File: src/rtl/ps2_pkg.sv
// Shared types and constants for the PS/2 keyboard receiver and WASD key decoder.
package ps2_pkg;

  typedef enum logic [1:0] {
    ST_IDLE   = 2'd0,
    ST_DATA   = 2'd1,
    ST_PARITY = 2'd2,
    ST_STOP   = 2'd3
  } ps2_fsm_e;

  localparam logic [7:0] SC_EXT = 8'hE0;
  localparam logic [7:0] SC_BRK = 8'hF0;
  localparam logic [7:0] SC_A   = 8'h1C;
  localparam logic [7:0] SC_D   = 8'h23;
  localparam logic [7:0] SC_W   = 8'h1D;
  localparam logic [7:0] SC_S   = 8'h1B;

  localparam logic [7:0] ASCII_NONE = 8'h00;
  localparam logic [7:0] ASCII_A    = 8'h41;
  localparam logic [7:0] ASCII_D    = 8'h44;
  localparam logic [7:0] ASCII_W    = 8'h57;
  localparam logic [7:0] ASCII_S    = 8'h53;

  // ASCII_NONE marks a scancode outside the WASD set.
  function automatic logic [7:0] scan_to_ascii(input logic [7:0] sc);
    case (sc)
      SC_A:    return ASCII_A;
      SC_D:    return ASCII_D;
      SC_W:    return ASCII_W;
      SC_S:    return ASCII_S;
      default: return ASCII_NONE;
    endcase
  endfunction

endpackage

File: src/rtl/ps2_rx_frame.sv
// PS/2 frame receiver: line synchronizers, start/data/parity/stop FSM and inter-edge timeout.
// Odd-parity checking is enabled by defining PS2_PARITY_CHECK_EN.
module ps2_rx_frame
  import ps2_pkg::*;
#(
  parameter int TIMEOUT_CYCLES = 50000
) (
  input  logic       clk_i,
  input  logic       rst_i,
  input  logic       ps2_clk_i,
  input  logic       ps2_data_i,
  output logic [7:0] code_o,
  output logic       code_valid_o,
  output logic       frame_err_o
);

  localparam int CNT_W = $clog2(TIMEOUT_CYCLES + 1);

  logic [1:0]       clk_sync_q, dat_sync_q;
  logic             clk_prev_q;
  ps2_fsm_e         state_q, state_d;
  logic [7:0]       shift_q, shift_d;
  logic [2:0]       bit_q, bit_d;
  logic [CNT_W-1:0] cnt_q, cnt_d;
  logic             valid_q, valid_d;
  logic             err_q, err_d;
  logic             fall, din, timeout, par_good;

  // Idle PS/2 lines float high, so synchronizers reset to 1 to avoid a false edge.
  always_ff @(posedge clk_i) begin
    if (rst_i) begin
      clk_sync_q <= 2'b11;
      dat_sync_q <= 2'b11;
      clk_prev_q <= 1'b1;
    end else begin
      clk_sync_q <= {clk_sync_q[0], ps2_clk_i};
      dat_sync_q <= {dat_sync_q[0], ps2_data_i};
      clk_prev_q <= clk_sync_q[1];
    end
  end

  assign fall    = clk_prev_q & ~clk_sync_q[1];
  assign din     = dat_sync_q[1];
  assign timeout = (state_q != ST_IDLE) && !fall && (cnt_q == CNT_W'(TIMEOUT_CYCLES - 1));

`ifdef PS2_PARITY_CHECK_EN
  logic par_ok_q, par_ok_d;
  always_ff @(posedge clk_i) begin
    if (rst_i) par_ok_q <= 1'b0;
    else       par_ok_q <= par_ok_d;
  end
  always_comb begin
    par_ok_d = par_ok_q;
    if (fall && state_q == ST_PARITY) par_ok_d = ^{shift_q, din};
  end
  assign par_good = par_ok_q;
`else
  assign par_good = 1'b1;
`endif

  always_comb begin
    state_d = state_q;
    shift_d = shift_q;
    bit_d   = bit_q;
    valid_d = 1'b0;
    err_d   = 1'b0;
    cnt_d   = (state_q == ST_IDLE || fall) ? '0 : cnt_q + CNT_W'(1);
    if (timeout) begin
      state_d = ST_IDLE;
      shift_d = '0;
      bit_d   = '0;
      err_d   = 1'b1;
    end else if (fall) begin
      case (state_q)
        ST_IDLE: begin
          if (!din) state_d = ST_DATA;
          bit_d = '0;
        end
        ST_DATA: begin
          shift_d = {din, shift_q[7:1]};
          if (bit_q == 3'd7) state_d = ST_PARITY;
          else               bit_d   = bit_q + 3'd1;
        end
        ST_PARITY: state_d = ST_STOP;
        default: begin
          state_d = ST_IDLE;
          bit_d   = '0;
          if (din && par_good) valid_d = 1'b1;
          else                 err_d   = 1'b1;
        end
      endcase
    end
  end

  always_ff @(posedge clk_i) begin
    if (rst_i) begin
      state_q <= ST_IDLE;
      shift_q <= '0;
      bit_q   <= '0;
      cnt_q   <= '0;
      valid_q <= 1'b0;
      err_q   <= 1'b0;
    end else begin
      state_q <= state_d;
      shift_q <= shift_d;
      bit_q   <= bit_d;
      cnt_q   <= cnt_d;
      valid_q <= valid_d;
      err_q   <= err_d;
    end
  end

  assign code_o       = shift_q;
  assign code_valid_o = valid_q;
  assign frame_err_o  = err_q;

endmodule

File: src/rtl/ps2_key_decoder.sv
// PS/2 keyboard WASD decoder: tracks make/break/extended prefixes and reports the held key as ASCII.
// Optional odd-parity rejection in the receiver is enabled by defining PS2_PARITY_CHECK_EN.
module ps2_key_decoder
  import ps2_pkg::*;
#(
  parameter int TIMEOUT_CYCLES = 50000
) (
  input  logic       CLK_50M,
  input  logic       RST,
  input  logic       ps2_clk,
  input  logic       ps2_data,
  output logic [7:0] ps2_byte,
  output logic       ps2_state,
  output logic       frame_err
);

  logic [7:0] code, ascii;
  logic       code_valid;
  logic       ext_q, ext_d, brk_q, brk_d, key_q, key_d;
  logic [7:0] held_q, held_d, byte_q, byte_d;

  ps2_rx_frame #(
    .TIMEOUT_CYCLES(TIMEOUT_CYCLES)
  ) u_rx (
    .clk_i       (CLK_50M),
    .rst_i       (RST),
    .ps2_clk_i   (ps2_clk),
    .ps2_data_i  (ps2_data),
    .code_o      (code),
    .code_valid_o(code_valid),
    .frame_err_o (frame_err)
  );

  assign ascii = scan_to_ascii(code);

  // A rejected frame breaks any pending prefix sequence, so prefixes are dropped.
  always_comb begin
    ext_d  = ext_q;
    brk_d  = brk_q;
    key_d  = key_q;
    held_d = held_q;
    byte_d = byte_q;
    if (frame_err) begin
      ext_d = 1'b0;
      brk_d = 1'b0;
    end else if (code_valid) begin
      if (code == SC_EXT) begin
        ext_d = 1'b1;
      end else if (code == SC_BRK) begin
        brk_d = 1'b1;
      end else if (ext_q) begin
        ext_d = 1'b0;
        brk_d = 1'b0;
      end else if (brk_q) begin
        brk_d = 1'b0;
        if (key_q && code == held_q) begin
          key_d  = 1'b0;
          held_d = '0;
          byte_d = ASCII_NONE;
        end
      end else if (ascii != ASCII_NONE) begin
        key_d  = 1'b1;
        held_d = code;
        byte_d = ascii;
      end
    end
  end

  always_ff @(posedge CLK_50M) begin
    if (RST) begin
      ext_q  <= 1'b0;
      brk_q  <= 1'b0;
      key_q  <= 1'b0;
      held_q <= '0;
      byte_q <= ASCII_NONE;
    end else begin
      ext_q  <= ext_d;
      brk_q  <= brk_d;
      key_q  <= key_d;
      held_q <= held_d;
      byte_q <= byte_d;
    end
  end

  assign ps2_byte  = byte_q;
  assign ps2_state = key_q;

endmodule

File: config.mk
export PLATFORM = asap7
export DESIGN_NAME = ps2_key_decoder
export DESIGN_NICKNAME = d
export VERILOG_FILES = /design/src/rtl/ps2_pkg.sv /design/src/rtl/ps2_rx_frame.sv /design/src/rtl/ps2_key_decoder.sv
export SDC_FILE = /design/constraint.sdc
export NUM_CORES = 1
export LEC_CHECK = 0
export ABC_AREA = 1
export BUFFER_PORTS_ARGS = -buffer_cell BUFx2_ASAP7_75t_R
export CORE_ASPECT_RATIO = 1.4
export CORE_UTILIZATION = 45
export CORNER = BC
export DETAILED_ROUTE_END_ITERATION = 8
export GPL_ROUTABILITY_DRIVEN = 0
export PLACE_DENSITY = 0.75
export SLEW_MARGIN = 15
export SYNTH_ARGS = -nofsm -noshare
export SYNTH_HDL_FRONTEND = slang
export SYNTH_SLANG_ARGS = --single-unit
File: constraint.sdc
# times in ps, capacitances in fF
create_clock -name CLK_50M -period 450 [get_ports CLK_50M]
set_input_delay 45 -clock CLK_50M [delete_from_list [all_inputs] [get_ports CLK_50M]]
set_output_delay 45 -clock CLK_50M [all_outputs]
set_load 10 [all_outputs]
File: asap7_excerpts/config.mk
# Excerpt of asap7/config.mk
# The design's config.mk overrides what is set with ?=.
export DONT_USE_CELLS          = *x1p*_ASAP7* *xp*_ASAP7*
export DONT_USE_CELLS          += SDF* ICG*
export IO_PLACER_H             ?= M4
export IO_PLACER_V             ?= M5
export PLACE_DENSITY ?= 0.60
export MIN_ROUTING_LAYER       ?= M2
export MIN_CLK_ROUTING_LAYER   ?= M4
export MAX_ROUTING_LAYER       ?= M7
File: asap7_excerpts/tech.lef
# Excerpt of asap7/lef/asap7_tech_1x_201209.lef
LAYER M2
  TYPE ROUTING ;
  DIRECTION HORIZONTAL ;
  WIDTH 0.018 ;
  PITCH 0.045 0.036 ;
END M2
LAYER M3
  TYPE ROUTING ;
  DIRECTION VERTICAL ;
  PITCH 0.036 ;
  WIDTH 0.018 ;
END M3
LAYER M4
  TYPE ROUTING ;
  DIRECTION HORIZONTAL ;
  PITCH 0.048 ;
  WIDTH 0.024 ;
END M4
LAYER M5
  TYPE ROUTING ;
  DIRECTION VERTICAL ;
  PITCH 0.048 ;
  WIDTH 0.024 ;
END M5
LAYER M6
  TYPE ROUTING ;
  DIRECTION HORIZONTAL ;
  PITCH 0.064 ;
  WIDTH 0.032 ;
END M6
LAYER M7
  TYPE ROUTING ;
  DIRECTION VERTICAL ;
  PITCH 0.064 ;
  WIDTH 0.032 ;
  TYPE ROUTING ;
  DIRECTION VERTICAL ;
END M7
# Excerpt of asap7/lef/asap7sc7p5t_28_R_1x_220121a.lef
SITE asap7sc7p5t
  CLASS CORE ;
  SIZE 0.054 BY 0.270 ;
END asap7sc7p5t
File: asap7_excerpts/setRC.tcl
# Excerpt of asap7/setRC.tcl
# Resistance in kohm and capacitance in fF, per um of wire. Final timing uses extracted values instead.
set_layer_rc -layer M2 -resistance 4.62311E-02 -capacitance 1.84542E-01
set_layer_rc -layer M3 -resistance 3.63251E-02 -capacitance 1.53955E-01
set_layer_rc -layer M4 -resistance 2.03083E-02 -capacitance 1.89434E-01
set_layer_rc -layer M5 -resistance 1.93005E-02 -capacitance 1.71593E-01
set_layer_rc -layer M6 -resistance 1.18619E-02 -capacitance 1.76146E-01
set_layer_rc -layer M7 -resistance 1.25311E-02 -capacitance 1.47030E-01
set_wire_rc -signal -resistance 3.23151E-02 -capacitance 1.73323E-01
set_wire_rc -clock -resistance 5.13971E-02 -capacitance 1.44549E-01
File: asap7_excerpts/cells.lib
/* Parts of the Liberty data used for synthesis and timing (excerpt, values as in the source).
   Cells: for some kinds of gate, the type with the most instances after synthesis of the first run.
   Some cells of the worst setup path after synthesis of the first run are included. Some of that
   path's arcs have their delay table, with only the index points near the path's slews and loads.
   The other tables are samples, cut to their first index points. All files have the units and
   conditions of the first. Everything else is left out. */
/* asap7/lib/NLDM/asap7sc7p5t_AO_RVT_FF_nldm_211120.lib.gz */
library (asap7sc7p5t_AO_RVT_FF_nldm_211120) {
  delay_model : table_lookup;
  capacitive_load_unit (1,ff);
  leakage_power_unit : "1pW";
  time_unit : "1ps";
  voltage_unit : "1V";
  input_threshold_pct_fall : 50;
  input_threshold_pct_rise : 50;
  nom_temperature : 0;
  nom_voltage : 0.77;
  output_threshold_pct_fall : 50;
  output_threshold_pct_rise : 50;
  slew_lower_threshold_pct_fall : 10;
  slew_lower_threshold_pct_rise : 10;
  slew_upper_threshold_pct_fall : 90;
  slew_upper_threshold_pct_rise : 90;
  operating_conditions (PVT_0P77V_0C) {
    process : 1;
    temperature : 0;
    voltage : 0.77;
  }
  lu_table_template (delay_template_7x7_x1) {
    variable_1 : input_net_transition;
    variable_2 : total_output_net_capacitance;
  }
  cell (AOI21x1_ASAP7_75t_R) {
    area : 0.11664;
    pin (Y) {
      direction : output;
      function : "(!A1 * !B) + (!A2 * !B)";
      timing () {
        related_pin : "A1";
        timing_sense : negative_unate;
        timing_type : combinational;
        cell_rise (delay_template_7x7_x1) {
          index_1 ("5, 10, 20");
          index_2 ("0.72, 1.44");
          values ( \
            "7.00437, 8.97875", \
            "8.06032, 10.0689", \
            "9.52115, 11.8893" \
          );
        }
      }
    }
    pin (A1) {
      direction : input;
      capacitance : 1.23979;
      rise_capacitance : 1.22328;
      fall_capacitance : 1.23979;
    }
    pin (A2) {
      direction : input;
      capacitance : 1.08977;
      rise_capacitance : 1.08884;
      fall_capacitance : 1.08977;
    }
    pin (B) {
      direction : input;
      capacitance : 1.24162;
      rise_capacitance : 1.24162;
      fall_capacitance : 1.23913;
    }
  }
}
/* asap7/lib/NLDM/asap7sc7p5t_INVBUF_RVT_FF_nldm_220122.lib.gz */
library (asap7sc7p5t_INVBUF_RVT_FF_nldm_211120) {
  lu_table_template (delay_template_7x7_x1) {
    variable_1 : input_net_transition;
    variable_2 : total_output_net_capacitance;
  }
  cell (INVx1_ASAP7_75t_R) {
    area : 0.04374;
    leakage_power () {
      value : 32.6162;
    }
    pin (Y) {
      direction : output;
      function : "!A";
    }
    pin (A) {
      direction : input;
      capacitance : 0.683716;
      rise_capacitance : 0.683678;
      fall_capacitance : 0.683716;
    }
  }
  cell (INVx3_ASAP7_75t_R) {
    area : 0.0729;
    pin (Y) {
      direction : output;
      function : "!A";
      timing () {
        related_pin : "A";
        timing_sense : negative_unate;
        timing_type : combinational;
        cell_rise (delay_template_7x7_x1) {
          index_1 ("10, 20, 40");
          index_2 ("1.44, 2.88, 5.76");
          values ( \
            "5.52383, 7.24391, 9.95335", \
            "7.22276, 9.47072, 13.0249", \
            "9.57215, 12.661, 17.4437" \
          );
        }
      }
    }
    pin (A) {
      direction : input;
      capacitance : 1.95945;
      rise_capacitance : 1.95867;
      fall_capacitance : 1.95945;
    }
  }
}
/* asap7/lib/NLDM/asap7sc7p5t_SIMPLE_RVT_FF_nldm_211120.lib.gz */
library (asap7sc7p5t_SIMPLE_RVT_FF_nldm_250407) {
  lu_table_template (delay_template_7x7) {
    variable_1 : input_net_transition;
    variable_2 : total_output_net_capacitance;
  }
  cell (AND3x1_ASAP7_75t_R) {
    area : 0.08748;
    pin (Y) {
      direction : output;
      function : "(A * B * C)";
      timing () {
        related_pin : "A";
        timing_sense : positive_unate;
        timing_type : combinational;
        cell_fall (delay_template_7x7) {
          index_1 ("10, 20, 40");
          index_2 ("0.72, 1.44, 2.88");
          values ( \
            "11.8677, 13.7837, 17.2888", \
            "14.2767, 16.2625, 19.8274", \
            "17.5378, 19.602, 23.245" \
          );
        }
      }
    }
    pin (A) {
      direction : input;
      capacitance : 0.653322;
      rise_capacitance : 0.652422;
      fall_capacitance : 0.653322;
    }
    pin (B) {
      direction : input;
      capacitance : 0.612447;
      rise_capacitance : 0.612447;
      fall_capacitance : 0.601276;
    }
    pin (C) {
      direction : input;
      capacitance : 0.645417;
      rise_capacitance : 0.645417;
      fall_capacitance : 0.633478;
    }
  }
  cell (NAND2x1_ASAP7_75t_R) {
    area : 0.08748;
    cell_leakage_power : 73.0228;
    leakage_power () {
      value : 73.0228;
    }
    pin (Y) {
      direction : output;
      function : "(!A) + (!B)";
    }
    pin (A) {
      direction : input;
      capacitance : 1.07898;
      rise_capacitance : 1.07898;
      fall_capacitance : 1.04531;
    }
    pin (B) {
      direction : input;
      capacitance : 1.08055;
      rise_capacitance : 1.07894;
      fall_capacitance : 1.08055;
    }
  }
  cell (NOR2x1_ASAP7_75t_R) {
    area : 0.08748;
    cell_leakage_power : 45.8729;
    leakage_power () {
      value : 45.8729;
    }
    pin (Y) {
      direction : output;
      function : "(!A * !B)";
    }
    pin (A) {
      direction : input;
      capacitance : 1.08944;
      rise_capacitance : 1.05275;
      fall_capacitance : 1.08944;
    }
    pin (B) {
      direction : input;
      capacitance : 1.10419;
      rise_capacitance : 1.10419;
      fall_capacitance : 1.10223;
    }
  }
  cell (NOR2x2_ASAP7_75t_R) {
    area : 0.1458;
    pin (Y) {
      direction : output;
      function : "(!A * !B)";
      timing () {
        related_pin : "A";
        timing_sense : negative_unate;
        timing_type : combinational;
        cell_rise (delay_template_7x7) {
          index_1 ("10, 20, 40");
          index_2 ("1.44, 2.88, 5.76");
          values ( \
            "8.0315, 10.0268, 13.8147", \
            "9.58337, 11.9701, 16.1739", \
            "11.6661, 14.6001, 19.6314" \
          );
        }
      }
    }
    pin (A) {
      direction : input;
      capacitance : 2.10831;
      rise_capacitance : 2.03878;
      fall_capacitance : 2.10831;
    }
    pin (B) {
      direction : input;
      capacitance : 2.22658;
      rise_capacitance : 2.22658;
      fall_capacitance : 2.22236;
    }
  }
}
/* asap7/lib/NLDM/asap7sc7p5t_SEQ_RVT_FF_nldm_220123.lib */
library (asap7sc7p5t_SEQ_RVT_FF_nldm_220123) {
  lu_table_template (delay_template_7x7) {
    variable_1 : input_net_transition;
    variable_2 : total_output_net_capacitance;
  }
  power_lut_template (passive_power_template_7x1) {
    variable_1 : input_transition_time;
  }
  cell (DFFHQNx1_ASAP7_75t_R) {
    area : 0.2916;
    leakage_power () {
      value : 150.698;
    }
    pin (QN) {
      direction : output;
      function : "IQN";
      timing () {
        related_pin : "CLK";
        timing_sense : non_unate;
        timing_type : rising_edge;
        cell_fall (delay_template_7x7) {
          index_1 ("5, 10");
          index_2 ("1.44, 2.88, 5.76");
          values ( \
            "35.789, 41.5655, 50.4255", \
            "37.3171, 43.095, 51.954" \
          );
        }
      }
    }
    pin (CLK) {
      direction : input;
      capacitance : 0.52201;
      rise_capacitance : 0.517449;
      fall_capacitance : 0.52201;
      internal_power () {
        when : "(!D * !QN)";
        fall_power (passive_power_template_7x1) {
          index_1 ("5, 10");
          values ( \
            "0.729938, 0.724046" \
          );
        }
      }
    }
    pin (D) {
      direction : input;
      capacitance : 0.62135;
      rise_capacitance : 0.62135;
      fall_capacitance : 0.619256;
    }
    ff (IQN,IQNN) {
      clocked_on : "CLK";
      next_state : "!D";
    }
  }
}
* After elaboration in Yosys (flattened, before gate mapping)
Cells that the tools add are included.
Word-level totals: logic and storage cells 82, bits in registers 55, output and inout port bits 10, bits of input ports 4
Operators by class: reductions and logical operators 20, add/sub/neg operators 2, bitwise operators 8, mux-type cells 22, equal/unequal tests 16
Operator list (count):
- two-way mux 8 bit | 5
- one-hot mux 7 bit (4 select lines) | 1
- equality test 8 x 5 -> 1 bit, second input constant | 3
- adder 16 x 1 -> 16 bit, second input constant | 1
- equality test 16 bit, second input constant | 1
- equality test 8 bit, second input constant | 2
- two-way mux 1 bit | 11
- equality test 8 x 6 -> 1 bit, second input constant | 1
- equality test 8 bit | 1
- nonzero test 8 bit | 1
- NOT 1 bit | 7
- AND reduction 7 bit | 1
- inequality test 2 bit, second input constant | 3
- one-hot mux 2 bit (3 select lines) | 1
- one-hot mux 3 bit (2 select lines) | 1
- AND reduction 2 bit | 3
- AND reduction 3 bit | 2
- OR reduction 2 bit | 3
- OR reduction 6 bit | 1
- two-way mux 2 bit | 2
- inequality test 2 x 1 -> 1 bit, second input constant | 2
- nonzero test 2 bit | 2
- adder 3 x 1 -> 3 bit, second input constant | 1
- equality test 3 bit, second input constant | 1
- other kinds (9) | 11

* Depth between registers and ports, before layout
Gate-level depths: netlist of the first run.
word-level depth 6, gate-level depth with buffers 10

* Hierarchy
From an unflattened synthesis of the first run, not the netlist that was laid out.
Second synthesis, totals: cells, all modules 365, area, all modules 44.717 um2
By module, submodules not included:
- ps2_rx_frame | times used 1, area each 28.621 um2, cells each 224, seq. area each 10.498 um2
- ps2_key_decoder | times used 1, area each 16.096 um2, cells each 141, seq. area each 4.374 um2

* Worst setup path before layout of the first run
Ideal clock, no wire load.
path kind register to register, start point register brk_q, end point register held_q[1], setup slack 260.0 ps, path buffers 1, period minus slack after synthesis 190.0 ps, data arrival time 174.6 ps, required time 434.6 ps, library setup time 15.4 ps, stages on the path, launching flop included 9, cells stage by stage DFFHQNx1 > INVx3 > NOR2x2 > AND3x1 > BUFx6f > AOI21x1 > AOI21x1 > AND2x2 > NOR2x2
Between the ends: cells in the longest elaborated chain, start to end 2, elaborated cells on any way between the ends 4
Ends and longest elaborated chain:
- start, declared | line ps2_key_decoder.sv:19 | logic ext_q, ext_d, brk_q, brk_d, key_q, key_d;
- start signal, assigned | line ps2_key_decoder.sv:78 | brk_q <= brk_d;
- inequality test 2 x 1 -> 1 bit (no line) / nonzero test 2 bit (equally long branches)
- AND reduction 7 bit (no line)
- end signal, assigned | line ps2_key_decoder.sv:80 | held_q <= held_d;
- end, declared | line ps2_key_decoder.sv:20 | logic [7:0] held_q, held_d, byte_q, byte_d;
Parallel ways exist; a longest one is shown, timed or not. A chain may end at the register's enable or synchronous reset.

* Worst setup path after layout of the first run
start point register u_rx.shift_q[0], in the netlist u_rx.code_o[0], end point register held_q[4]
Between the ends: cells in the longest elaborated chain, start to end 5, elaborated cells on any way between the ends 15
Ends and longest elaborated chain:
- start, declared | line ps2_rx_frame.sv:22 | logic [7:0] shift_q, shift_d;
- start signal, assigned | line ps2_rx_frame.sv:105 | shift_q <= shift_d;
- equality test 8 x 5 -> 1 bit / equality test 8 x 6 -> 1 bit (equally long branches) | line ps2_pkg.sv:26 | case (sc)
- one-hot mux 7 bit (4 select lines) | line ps2_pkg.sv:26
- nonzero test 8 bit | line ps2_key_decoder.sv:61 | end else if (ascii != ASCII_NONE) begin
- nonzero test 2 bit (no line)
- AND reduction 7 bit (no line) (*)
Every way passes the cells marked *; elsewhere a longest branch is shown, timed or not.

* Use of the excerpt's cells after synthesis of the first run
Cells by type:
- NOR2x1 | count 67, area 5.861 um2
- INVx1 | count 56, area 2.449 um2
- DFFHQNx1 | count 51, area 14.872 um2
- NAND2x1 | count 48, area 4.199 um2
- AND3x1 | count 25, area 2.187 um2
- AOI21x1 | count 18, area 2.100 um2
- NOR2x2 | count 3, area 0.437 um2
- INVx3 | count 3, area 0.219 um2
- other types (21) | count 108, area 12.043 um2
- all cells | count 379, area 44.367 um2

* Slew, load and delay along the worst setup path after synthesis of the first run
Ideal clock, no wire load.
Start of the path: path kind register to register, launch clock arrival 0.0 ps
Arc by arc:
- DFFHQNx1 | timing arc CLK to QN, edges rise to fall, slew at the input 0.0 ps, output load 5.33 fF, arc delay 47.6 ps, output arrival 47.6 ps
- INVx3 | timing arc A to Y, edges fall to rise, slew at the input 36.2 ps, output load 5.74 fF, arc delay 16.6 ps, output arrival 64.2 ps
- NOR2x2 | timing arc B to Y, edges rise to fall, slew at the input 20.3 ps, output load 2.97 fF, arc delay 11.7 ps, output arrival 75.9 ps
- AND3x1 | timing arc A to Y, edges fall to fall, slew at the input 13.1 ps, output load 1.33 fF, arc delay 14.2 ps, output arrival 90.1 ps
- BUFx6f | timing arc A to Y, edges fall to fall, slew at the input 9.0 ps, output load 5.71 fF, arc delay 14.6 ps, output arrival 104.7 ps
- AOI21x1 | timing arc A1 to Y, edges fall to rise, slew at the input 8.3 ps, output load 1.22 fF, arc delay 9.1 ps, output arrival 113.8 ps
- AOI21x1 | timing arc A1 to Y, edges rise to fall, slew at the input 15.8 ps, output load 9.23 fF, arc delay 26.7 ps, output arrival 140.5 ps
- AND2x2 | timing arc A to Y, edges fall to fall, slew at the input 45.6 ps, output load 2.11 fF, arc delay 27.2 ps, output arrival 167.7 ps
- NOR2x2 | timing arc A to Y, edges fall to rise, slew at the input 10.1 ps, output load 0.62 fF, arc delay 6.9 ps, output arrival 174.6 ps
At the end point: data arrival time 174.6 ps, required time 434.6 ps, setup slack 260.0 ps

==> results of run 1 <==
synth_stat cells (8+ instances only):
cell type  count
NOR2x1        67
INVx1         56
DFFHQNx1      51
NAND2x1       48
AND3x1        25
AO21x1        19
AOI21x1       18
OAI21x1       15
NAND3x1       11
BUFx6f         9
BUFx2          8
worst min-delay path by stage:
stage / slack (ps) / cells after the start / endpoint
after floorplan: 30 / 1 / u_rx.clk_sync_q[1]$_SDFF_PP1_
after global placement: 31 / 1 / u_rx.dat_sync_q[1]$_SDFF_PP1_
after detailed placement: 31 / 1 / u_rx.dat_sync_q[1]$_SDFF_PP1_
after CTS: 10 / 2 / u_rx.frame_err_o$_SDFF_PP0_
after global routing: 10 / 2 / u_rx.frame_err_o$_SDFF_PP0_
final: 11 / 2 / u_rx.frame_err_o$_SDFF_PP0_
report_power, final:
| group | leakage (nW) | switching, mW | internal (mW) |
|---|---|---|---|
| combinational | 18.8 | 0.00671 | 0.00203 |
| sequential | 8.26 | 0.000499 | 0.170 |
| clock | 1.52 | 0.0576 | 0.101 |
| total | 28.6 | 0.0648 | 0.273 |
layout make-up:
type                       instances  area (sq um)
tap                               86          2.51
multi-input combinational        243          24.4
clock buffer                       8          1.62
inverter                          66          3.08
tie                                3         0.131
sequential                        51          14.9
timing repair buffer              10         0.729
fill                             521          49.2
logic make-up after synthesis:
logic type | Yosys count | share of synthesized area [%]
DFF | 51 | 33.5
other | 1 | 0.0986
AOI/OAI and AO/OA | 59 | 14.3
xor gates and xnor gates | 5 | 1.87
buffers and inverters | 84 | 11.4
and+or+nand+nor | 179 | 38.8
layer usage:
metal | wire [um] | part of all wire (%)
M2 | 247 | 37
M5 | 10 | 1.5
M3 | 380 | 57
M4 | 33 | 4.9
M7 | 0 | 0
M6 | 0 | 0
worst max-delay path: stages, from the launching register on:
cell and delay (ps):
DFFHQNx1 77, INVx1 29, NAND2x1 11, NAND2x1 10, NOR2x1 14, NAND2x1 13, NOR3x1 13, OAI21x1 33
OAI21x1 17, NOR2x1 10
metrics by stage:
| step | power [mW] | utilization [%] | cells | hold slack (ps) | cell area (sq um) |
|---|---|---|---|---|---|
| after global routing | 0.344 | 49.0 | 467 | 10.2 | 47.3 |
| after detailed placement | 0.186 | 47.3 | 459 | 31.2 | 45.7 |
| after global placement | 0.186 | 47.3 | 459 | 30.8 | 45.7 |
| after floorplan | 0.186 | - | 381 | 30.4 | 44.5 |
| final | 0.338 | 49.0 | 467 | 10.8 | 47.3 |
| after CTS | 0.340 | 49.0 | 467 | 10.1 | 47.3 |
sequential cells by signal, indices dropped and copies added, names as in the netlist, 2 cells and up:
register and cells:
u_rx.clk_sync_q 2, u_rx.state_q 2, u_rx.dat_sync_q 2, ps2_byte 4, held_q 8, u_rx.bit_q 3
u_rx.cnt_q 16, u_rx.code_o 8
==> results.toml, run 1 <==
[clocking]
clk_path_buf_depth = 2
clk_latency_ps = 44
ctsHoldBuffers = 0
ctsResizeCount = 0
post-cts-setup-buffers = 0
clk_pin_slew_ps = 21
clockRootBuffer = "BUFx4"
cts_tree = "done"
ctsHtreeMaxLevel = 2
cts_sinks = 51
numCtsBuffers = 5

[drt]
vias = 2696
drt-vias-per-instance = 5.77
wl_um = 671
drc = 0
ant_nets = 0
wl_per_cell_um = 1.44
firstDrtPassIters = 4
initialDrtViolationCount = 65

[global_route]
grt_max_degree = 27
grt_pass1_vias = 2682
globalRouteTotalUtil_pct = 6.07
grt.overflow.total = 0
grtUsagem4_pct = 1.52
gr-usage-m3_pct = 14.6
grt-busiest-layer = "M3"
grt_pass1_wl_mm = 1.15
grt.m2_usage_pct = 11.3

[sta]
setup_viol = 0
rsz0062_at_grt = "no"
tns_ps = 0
setup_ws_ps = 211
maxSlewViolCount = 0
clock_skew_ps = 3.17
slew_headroom_pct = 66.5
hold_violations = 0
max_freq_mhz = 4190
fin_crit_ps = 239
worstMarginPinSlew_ps = 107
fin_crit_sh_pct = 53.0

[die]
io_pins = 14
die-area_sq_um = 143
die_h_um = 13.7
coreArea_sq_um = 96.5
start_util_pct = 46.0
dieWidth_um = 10.4
placementRows = 43

[logic_synthesis]
synth_top_area_share_pct = 33.5
synthCells = 379
synth_warnings = 1
async_flop_share_pct = 0
ys.flop_type = "DFFHQNx1"
yosysSeqAreaShare_pct = 33.5
synthDistinctLibCells = 29
syn_area_per_cell_sq_um = 0.117
netlist_top_cells_area = "DFFHQNx1 34%, NOR2x1 13%, NAND2x1 9.5%"
synth_area_leader_cell = "DFFHQNx1"
ys_seq_elements = 51
syn-cell-area_sq_um = 44.4

[worst_setup_path]
r2r_cells = 9
cp_max_fo = 12
worstReg2RegEnd = "held_q[4]$_SDFFE_PP0P_"
critical_path.startpoint_type = "flop"
required_ps = 485
crit_type = "flop to flop"
worstSetupEndpoint = "held_q[4]$_SDFFE_PP0P_"
timing.rr.start = "u_rx.code_o[0]$_SDFFE_PP0P_"
endpoint_kind = "flop"
arrival_ps = 273
crit_start = "u_rx.code_o[0]$_SDFFE_PP0P_"
ff2ff_setup_slack_ps = 211

[cells_and_area]
nets = 384
n_antenna_cell = 0
final_common_cell = "NOR2x1"
layout_common_cells = "67 x NOR2x1, 56 x INVx1, 51 x DFFHQNx1, 48 x NAND2x1, 25 x AND3x1"
area_delta_synth_final_pct = 6.67
drive_gt1_share_pct = 13.4

[run]
cap_viol_max_count = 0

[pwr]
p_leak_nw = 28.6
vdd_drop_max_mv = 2.75
power_density_mw_per_mm2 = 7130

[placement]
portBuffers = 10
post-place-ws_ps = 212
hpwlAfterDp_um = 537

[worst_hold_path]
min_path_type = "primary input to flop"
worstHoldStart = "RST"

[run_status]
status = "complete, no violations"
No activity file was read; power rests on OpenSTA's default activity.
==> run 2, diff against run 1 <==
- ABC_AREA: 1 -> 0
- PLACE_DENSITY: 0.75 -> 0.76
- clock period: 450 -> 230 ps (I/O delays scaled with it)
==> run 2 against run 1 <==
The flow now finishes with violations (negative setup slack). Worst setup slack lost 220 ps. First-iteration DRC count shrank 37%. Global-route usage shrank 0.52 points. Non-clock buffer count grew 16. Clock skew grew 1.4 ps. Count of clock-buffer cells in the layout is the same. Critical endpoint is now u_rx.cnt_q[15]$_SDFF_PP0_. Largest cell class unchanged. Largest power group unchanged.
==> results.toml, run 2 <==
[global_route]
grt_max_degree = 17
grt_pass1_wl_um = 824
grt.overflow.total = 0
grt_pass1_vias = 2006
globalRouteTotalUtil_pct = 5.55

[die]
die-area_sq_um = 114
die_h_um = 12.2
io_pins = 14
dieWidth_um = 9.32
placementRows = 37
start_util_pct = 46.3
coreArea_sq_um = 72.8

[pwr]
power_frac_seq_pct = 52.1
report.power.total_mw = 0.642
combPwrFrac_pct = 2.9
clock_power_share_pct = 45.0
power_density_mw_per_mm2 = 16600
vdd_drop_max_mv = 5.40
switching_share_pct = 19.8
p_int_mw = 0.515
p_switching_mw = 0.127
p_leak_nw = 26.3

[sta]
clock_skew_ps = 4.59
setup_viol = 1
hold_violations = 0
maxSlewViolCount = 0
setup_ws_ps = -5.99
slew_headroom_pct = 74.6
max_freq_mhz = 4240
fin_crit_ps = 236
worstMarginPinSlew_ps = 81.1
rsz0062_at_grt = "yes"
fin_crit_sh_pct = 103

[run_status]
violations = "negative setup slack"
status = "finished, violations left"

[clocking]
clk_latency_ps = 44
ctsResizeCount = 0
ctsHtreeMaxLevel = 2
clk_pin_slew_ps = 35
clockRootBuffer = "BUFx2"
cts_sinks = 51
clk_path_buf_depth = 2
cts_tree = "done"
numCtsBuffers = 5

[cells_and_area]
design_area_sq_um = 38.7
area_delta_synth_final_pct = 14.8
layout_common_cells = "51 x DFFHQNx1, 27 x INVx1, 19 x AND3x1, 19 x NAND2x1, 19 x BUFx2"
final_cells = 352
largest_reg_flops = 16
multiInputGateArea_sq_um = 16.8
largest-register = "u_rx.cnt_q"
n_fill_cell = 378
n_antenna_cell = 0
nets = 281
seq_area_sq_um = 14.9
final_common_cell = "DFFHQNx1"
drive_gt1_share_pct = 32.7

[logic_synthesis]
synth_warnings = 1
ys_seq_elements = 51
synthMostInstantiatedCell = "DFFHQNx1"
yosysSeqAreaShare_pct = 44.1
synthCells = 253
synth_top_area_share_pct = 44.1
synthDistinctLibCells = 28
async_flop_share_pct = 0
syn_area_per_cell_sq_um = 0.133
syn-cell-area_sq_um = 33.7
synth_common_cells = "51 x DFFHQNx1, 27 x INVx1, 19 x AND3x1, 19 x NAND2x1, 16 x AO21x1"
synth_area_leader_cell = "DFFHQNx1"
ys.flop_type = "DFFHQNx1"
netlist_top_cells_area = "DFFHQNx1 44%, AND3x1 4.9%, NAND2x1 4.9%"

[placement]
hpwlAfterDp_um = 372
dpl.cell_count = 339
portBuffers = 10
dpl_cell_area_sq_um = 36.9

[worst_setup_path]
critical_path.startpoint_type = "flop"
required_ps = 266
cp_cell_sequence = "OR4x2 > OR5x1 > OR4x2 > OR5x1 > XOR2x2 > AND2x4"
cpPeakStageDelay_ps = 43
arrival_ps = 272
crit_type = "flop to flop"
endpoint_kind = "flop"
cp_slowest_cell = "DFFHQNx1"
cp_max_fo = 6

[drt]
initialDrtViolationCount = 41
wl_per_cell_um = 1.40
vias = 2113
drt-vias-per-instance = 6.00
ant_nets = 0
wl_um = 493
firstDrtPassIters = 2
drc = 0

[worst_hold_path]
min_path_type = "primary input to flop"

[run]
cap_viol_max_count = 0
## run 2: cell count changes after synthesis, moves of 7 or more
cell     before  now
OA211x2       1   13
OR3x1         0    7
INVx1        56   27
BUFx6f        9    0
INVx2         7    0
NAND3x1      11    0
NOR2x1       67   12
AOI21x1      18    5
NAND2x1      48   19
## run 2: area by class of cell
type,instances,area share (%)
tie,3,0.339
tap,74,5.57
inverter,27,3.05
timing repair buffer,26,5.35
sequential,51,38.4
multi-input combinational,163,43.5
clock buffer,8,3.80
## run 2: path summary, 6_finish.rpt
| check | cells after the start | from | endpoint | slack (ps) |
|---|---|---|---|---|
| setup / recovery | 6 | u_rx.cnt_q[2]$_SDFF_PP0_ | u_rx.cnt_q[15]$_SDFF_PP0_ | -6 |
| hold / removal | 3 | RST | held_q[2]$_SDFFE_PP0P_ | 4 |
| setup reg to reg | 6 | u_rx.cnt_q[2]$_SDFF_PP0_ | u_rx.cnt_q[15]$_SDFF_PP0_ | -6 |
| hold reg to reg | 1 | u_rx.clk_sync_q[0]$_SDFF_PP1_ | u_rx.clk_sync_q[1]$_SDFF_PP1_ | 28 |
## run 2: per-stage QoR
stage | setup TNS (ps) | setup slack, ps | utilization (%) | hold WS (ps)
global route | -19.0 | -11.6 | 53.2 | 4.47
floorplan | -49.2 | -21.5 | - | 27.6
detailed placement | -6.08 | -6.08 | 50.6 | 30.9
global placement | -3.77 | -3.77 | 50.6 | 30.4
CTS | -8.55 | -7.45 | 52.9 | 0.963
finish | -5.99 | -5.99 | 53.2 | 4.36
## run 2: cell families after synthesis
family | Yosys count | share of synthesized area, %
buf+inv | 38 | 5.88
simple gates | 100 | 28.0
xor+xnor | 10 | 4.75
flops | 51 | 44.1
compound gates | 53 | 17.1
other cells | 1 | 0.130
## run 2: power by group through the flow
stage / Combinational [mW] / Clock [mW] / Sequential [mW]
3_5_place_dp: 0.0172 / 0 / 0.348
5_1_grt: 0.0196 / 0.301 / 0.335
6_report: 0.0187 / 0.289 / 0.335
3_3_place_gp: 0.0172 / 0 / 0.348
2_1_floorplan: 0.0161 / 0 / 0.348
4_1_cts: 0.0180 / 0.291 / 0.335
## run 2: critical path, delay by kind of cell, from the launching register on
kind	cells	cell delay (ps)
XOR/XNOR	1	26
flip-flops	1	43
AND/OR/NAND/NOR	5	158
## run 2: what timing repair did
item,4_1_cts,5_1_grt
hold buffers,2,2
cloned,0,0
pin swaps,0,3
endpoints found under the hold margin,2,2
setup endpoints to repair,2,3
setup buffers,0,1
## run 2: routing by layer
layer	vias up	GRT usage (%)	wire length (um)
M2	1143	10.5	187
M5	0	1.91	11
M6	0	0	0
M1	910	-	-
M3	48	12.6	274
M7	-	0	0
M4	12	1.83	20
==> run 3, diff against run 2 <==
- TNS_END_PERCENT: unset -> 50
==> run 3 against run 2 <==
Utilization down 0.94 points. Largest cell class unchanged. Die area unchanged. Power down 9.2%. Worst hold slack worse by 2.9 ps. Final area down 1.8%. First-iteration DRC count up 27%. Sequential share of layout area up 0.69 points. Cell count down 1.1%. Critical endpoint unchanged. The run now ends clean. Register-to-register slack better by 10 ps. Wire length up 3.0%.
==> results.toml, run 3 (same netlist as run 2, synthesis figures left out) <==
[pwr]
report.power.total_mw = 0.583
power_density_mw_per_mm2 = 15300
vdd_drop_max_mv = 4.30
p_leak_nw = 25.5

[sta]
clock_skew_ps = 4.51
worstMarginPinSlew_ps = 85.2
hold_violations = 0
max_freq_mhz = 4430
maxSlewViolCount = 0
fin_crit_ps = 226
setup_viol = 0
slew_headroom_pct = 73.4
fin_crit_sh_pct = 98.2
rsz0062_at_grt = "yes"

[worst_hold_path]
min_path_type = "primary input to flop"
worstHoldStart = "RST"
holdPathStages = 2

[worst_setup_path]
critical_path.startpoint_type = "flop"
timing.rr.start = "u_rx.cnt_q[3]$_SDFF_PP0_"
cp_max_fo = 6
crit_start = "u_rx.cnt_q[3]$_SDFF_PP0_"
r2r_cells = 6
crit_type = "flop to flop"
arrival_ps = 261
cp_cell_sequence = "OR4x2 > OR5x1 > OR4x2 > OR5x1 > XOR2x2 > AND2x4"
cp_slowest_cell = "DFFHQNx1"
required_ps = 265
cpPeakStageDelay_ps = 44
endpoint_kind = "flop"

[cells_and_area]
layout_common_cells = "51 x DFFHQNx1, 27 x INVx1, 19 x AND3x1, 19 x NAND2x1, 18 x BUFx2"
final_common_cell = "DFFHQNx1"
area_delta_synth_final_pct = 12.7
largest_reg_flops = 16
drive_gt1_share_pct = 31.8
n_antenna_cell = 0
nets = 277
n_fill_cell = 384
largest-register = "u_rx.cnt_q"
design_area_sq_um = 38.0

[clocking]
numCtsBuffers = 5
clk_latency_ps = 42
clk_pin_slew_ps = 35
cts_sinks = 51
clockRootBuffer = "BUFx2"
ctsHtreeMaxLevel = 2
cts_tree = "done"
ctsResizeCount = 0
clk_path_buf_depth = 2

[die]
start_util_pct = 46.3
io_pins = 14
dieWidth_um = 9.32
coreArea_sq_um = 72.8
die-area_sq_um = 114
placementRows = 37
die_h_um = 12.2

[drt]
initialDrtViolationCount = 52
firstDrtPassIters = 4
wl_um = 508
drt-vias-per-instance = 6.16
wl_per_cell_um = 1.46
drc = 0
ant_nets = 0
vias = 2145

[global_route]
globalRouteTotalUtil_pct = 5.93
grt_pass1_vias = 2115
gr-usage-m3_pct = 13.9
grt_max_degree = 17
grt.m2_usage_pct = 11.2
grt_pass1_wl_um = 889
grt-busiest-layer = "M3"
grtUsagem4_pct = 1.72
grt.overflow.total = 0

[placement]
hpwlAfterDp_um = 386
portBuffers = 10
dpl_cell_area_sq_um = 36.8

[run_status]
status = "complete, no violations"

[run]
cap_viol_max_count = 0
[run 3: path summary, 6_finish.rpt]
check / end / slack (ps)
max reg2reg: u_rx.cnt_q[15]$_SDFF_PP0_ / 4
max: u_rx.cnt_q[15]$_SDFF_PP0_ / 4
min: held_q[2]$_SDFFE_PP0P_ / 1
min reg2reg: u_rx.dat_sync_q[1]$_SDFF_PP1_ / 32
[run 3: worst max-delay path: cells and delay by family, from the launching register on]
family	cells	cell delay, ps
xor gates and xnor gates	1	26
and+or+nand+nor	5	147
DFF	1	44
[run 3: area by class of cell]
type	count	area (sq um)	area share (%)
timing repair buffer	22	1.75	4.60
tap	74	2.16	5.67
tie	3	0.131	0.345
clock buffer	8	1.11	2.91
sequential	51	14.9	39.1
multi-input combinational	163	16.8	44.3
inverter	27	1.18	3.10
[run 3: per-layer routing]
layer	routed length (um)	part of all wire (%)
M7	0	0
M6	0	0
M5	10	2.0
M4	23	4.5
M3	291	57
M2	183	36
[run 3: power breakdown]
part | switching [mW] | internal (mW)
clock network | 0.108 | 0.123
logic | 0.0126 | 0.00540
registers | 0.000983 | 0.334
[run 3: metrics by stage]
| stage | instances | setup slack (ps) | util [%] | setup TNS (ps) | hold slack (ps) |
|---|---|---|---|---|---|
| floorplan | 255 | -21.5 | - | -49.2 | 27.6 |
| global placement | 338 | 7.01 | 50.5 | 0 | 30.6 |
| detailed placement | 338 | 4.51 | 50.5 | 0 | 30.8 |
| CTS | 348 | 4.66 | 52.2 | 0 | 0.661 |
| global route | 348 | -1.45 | 52.2 | -1.45 | 0.265 |
| finish | 348 | 4.12 | 52.2 | 0 | 1.45 |
[run 3: timing repair]
| action | CTS | global route |
|---|---|---|
| setup endpoints to repair | 0 | 1 |
| setup buffers | 0 | 0 |
| hold buffers | 2 | 0 |
| endpoints found under the hold margin | 2 | 0 |
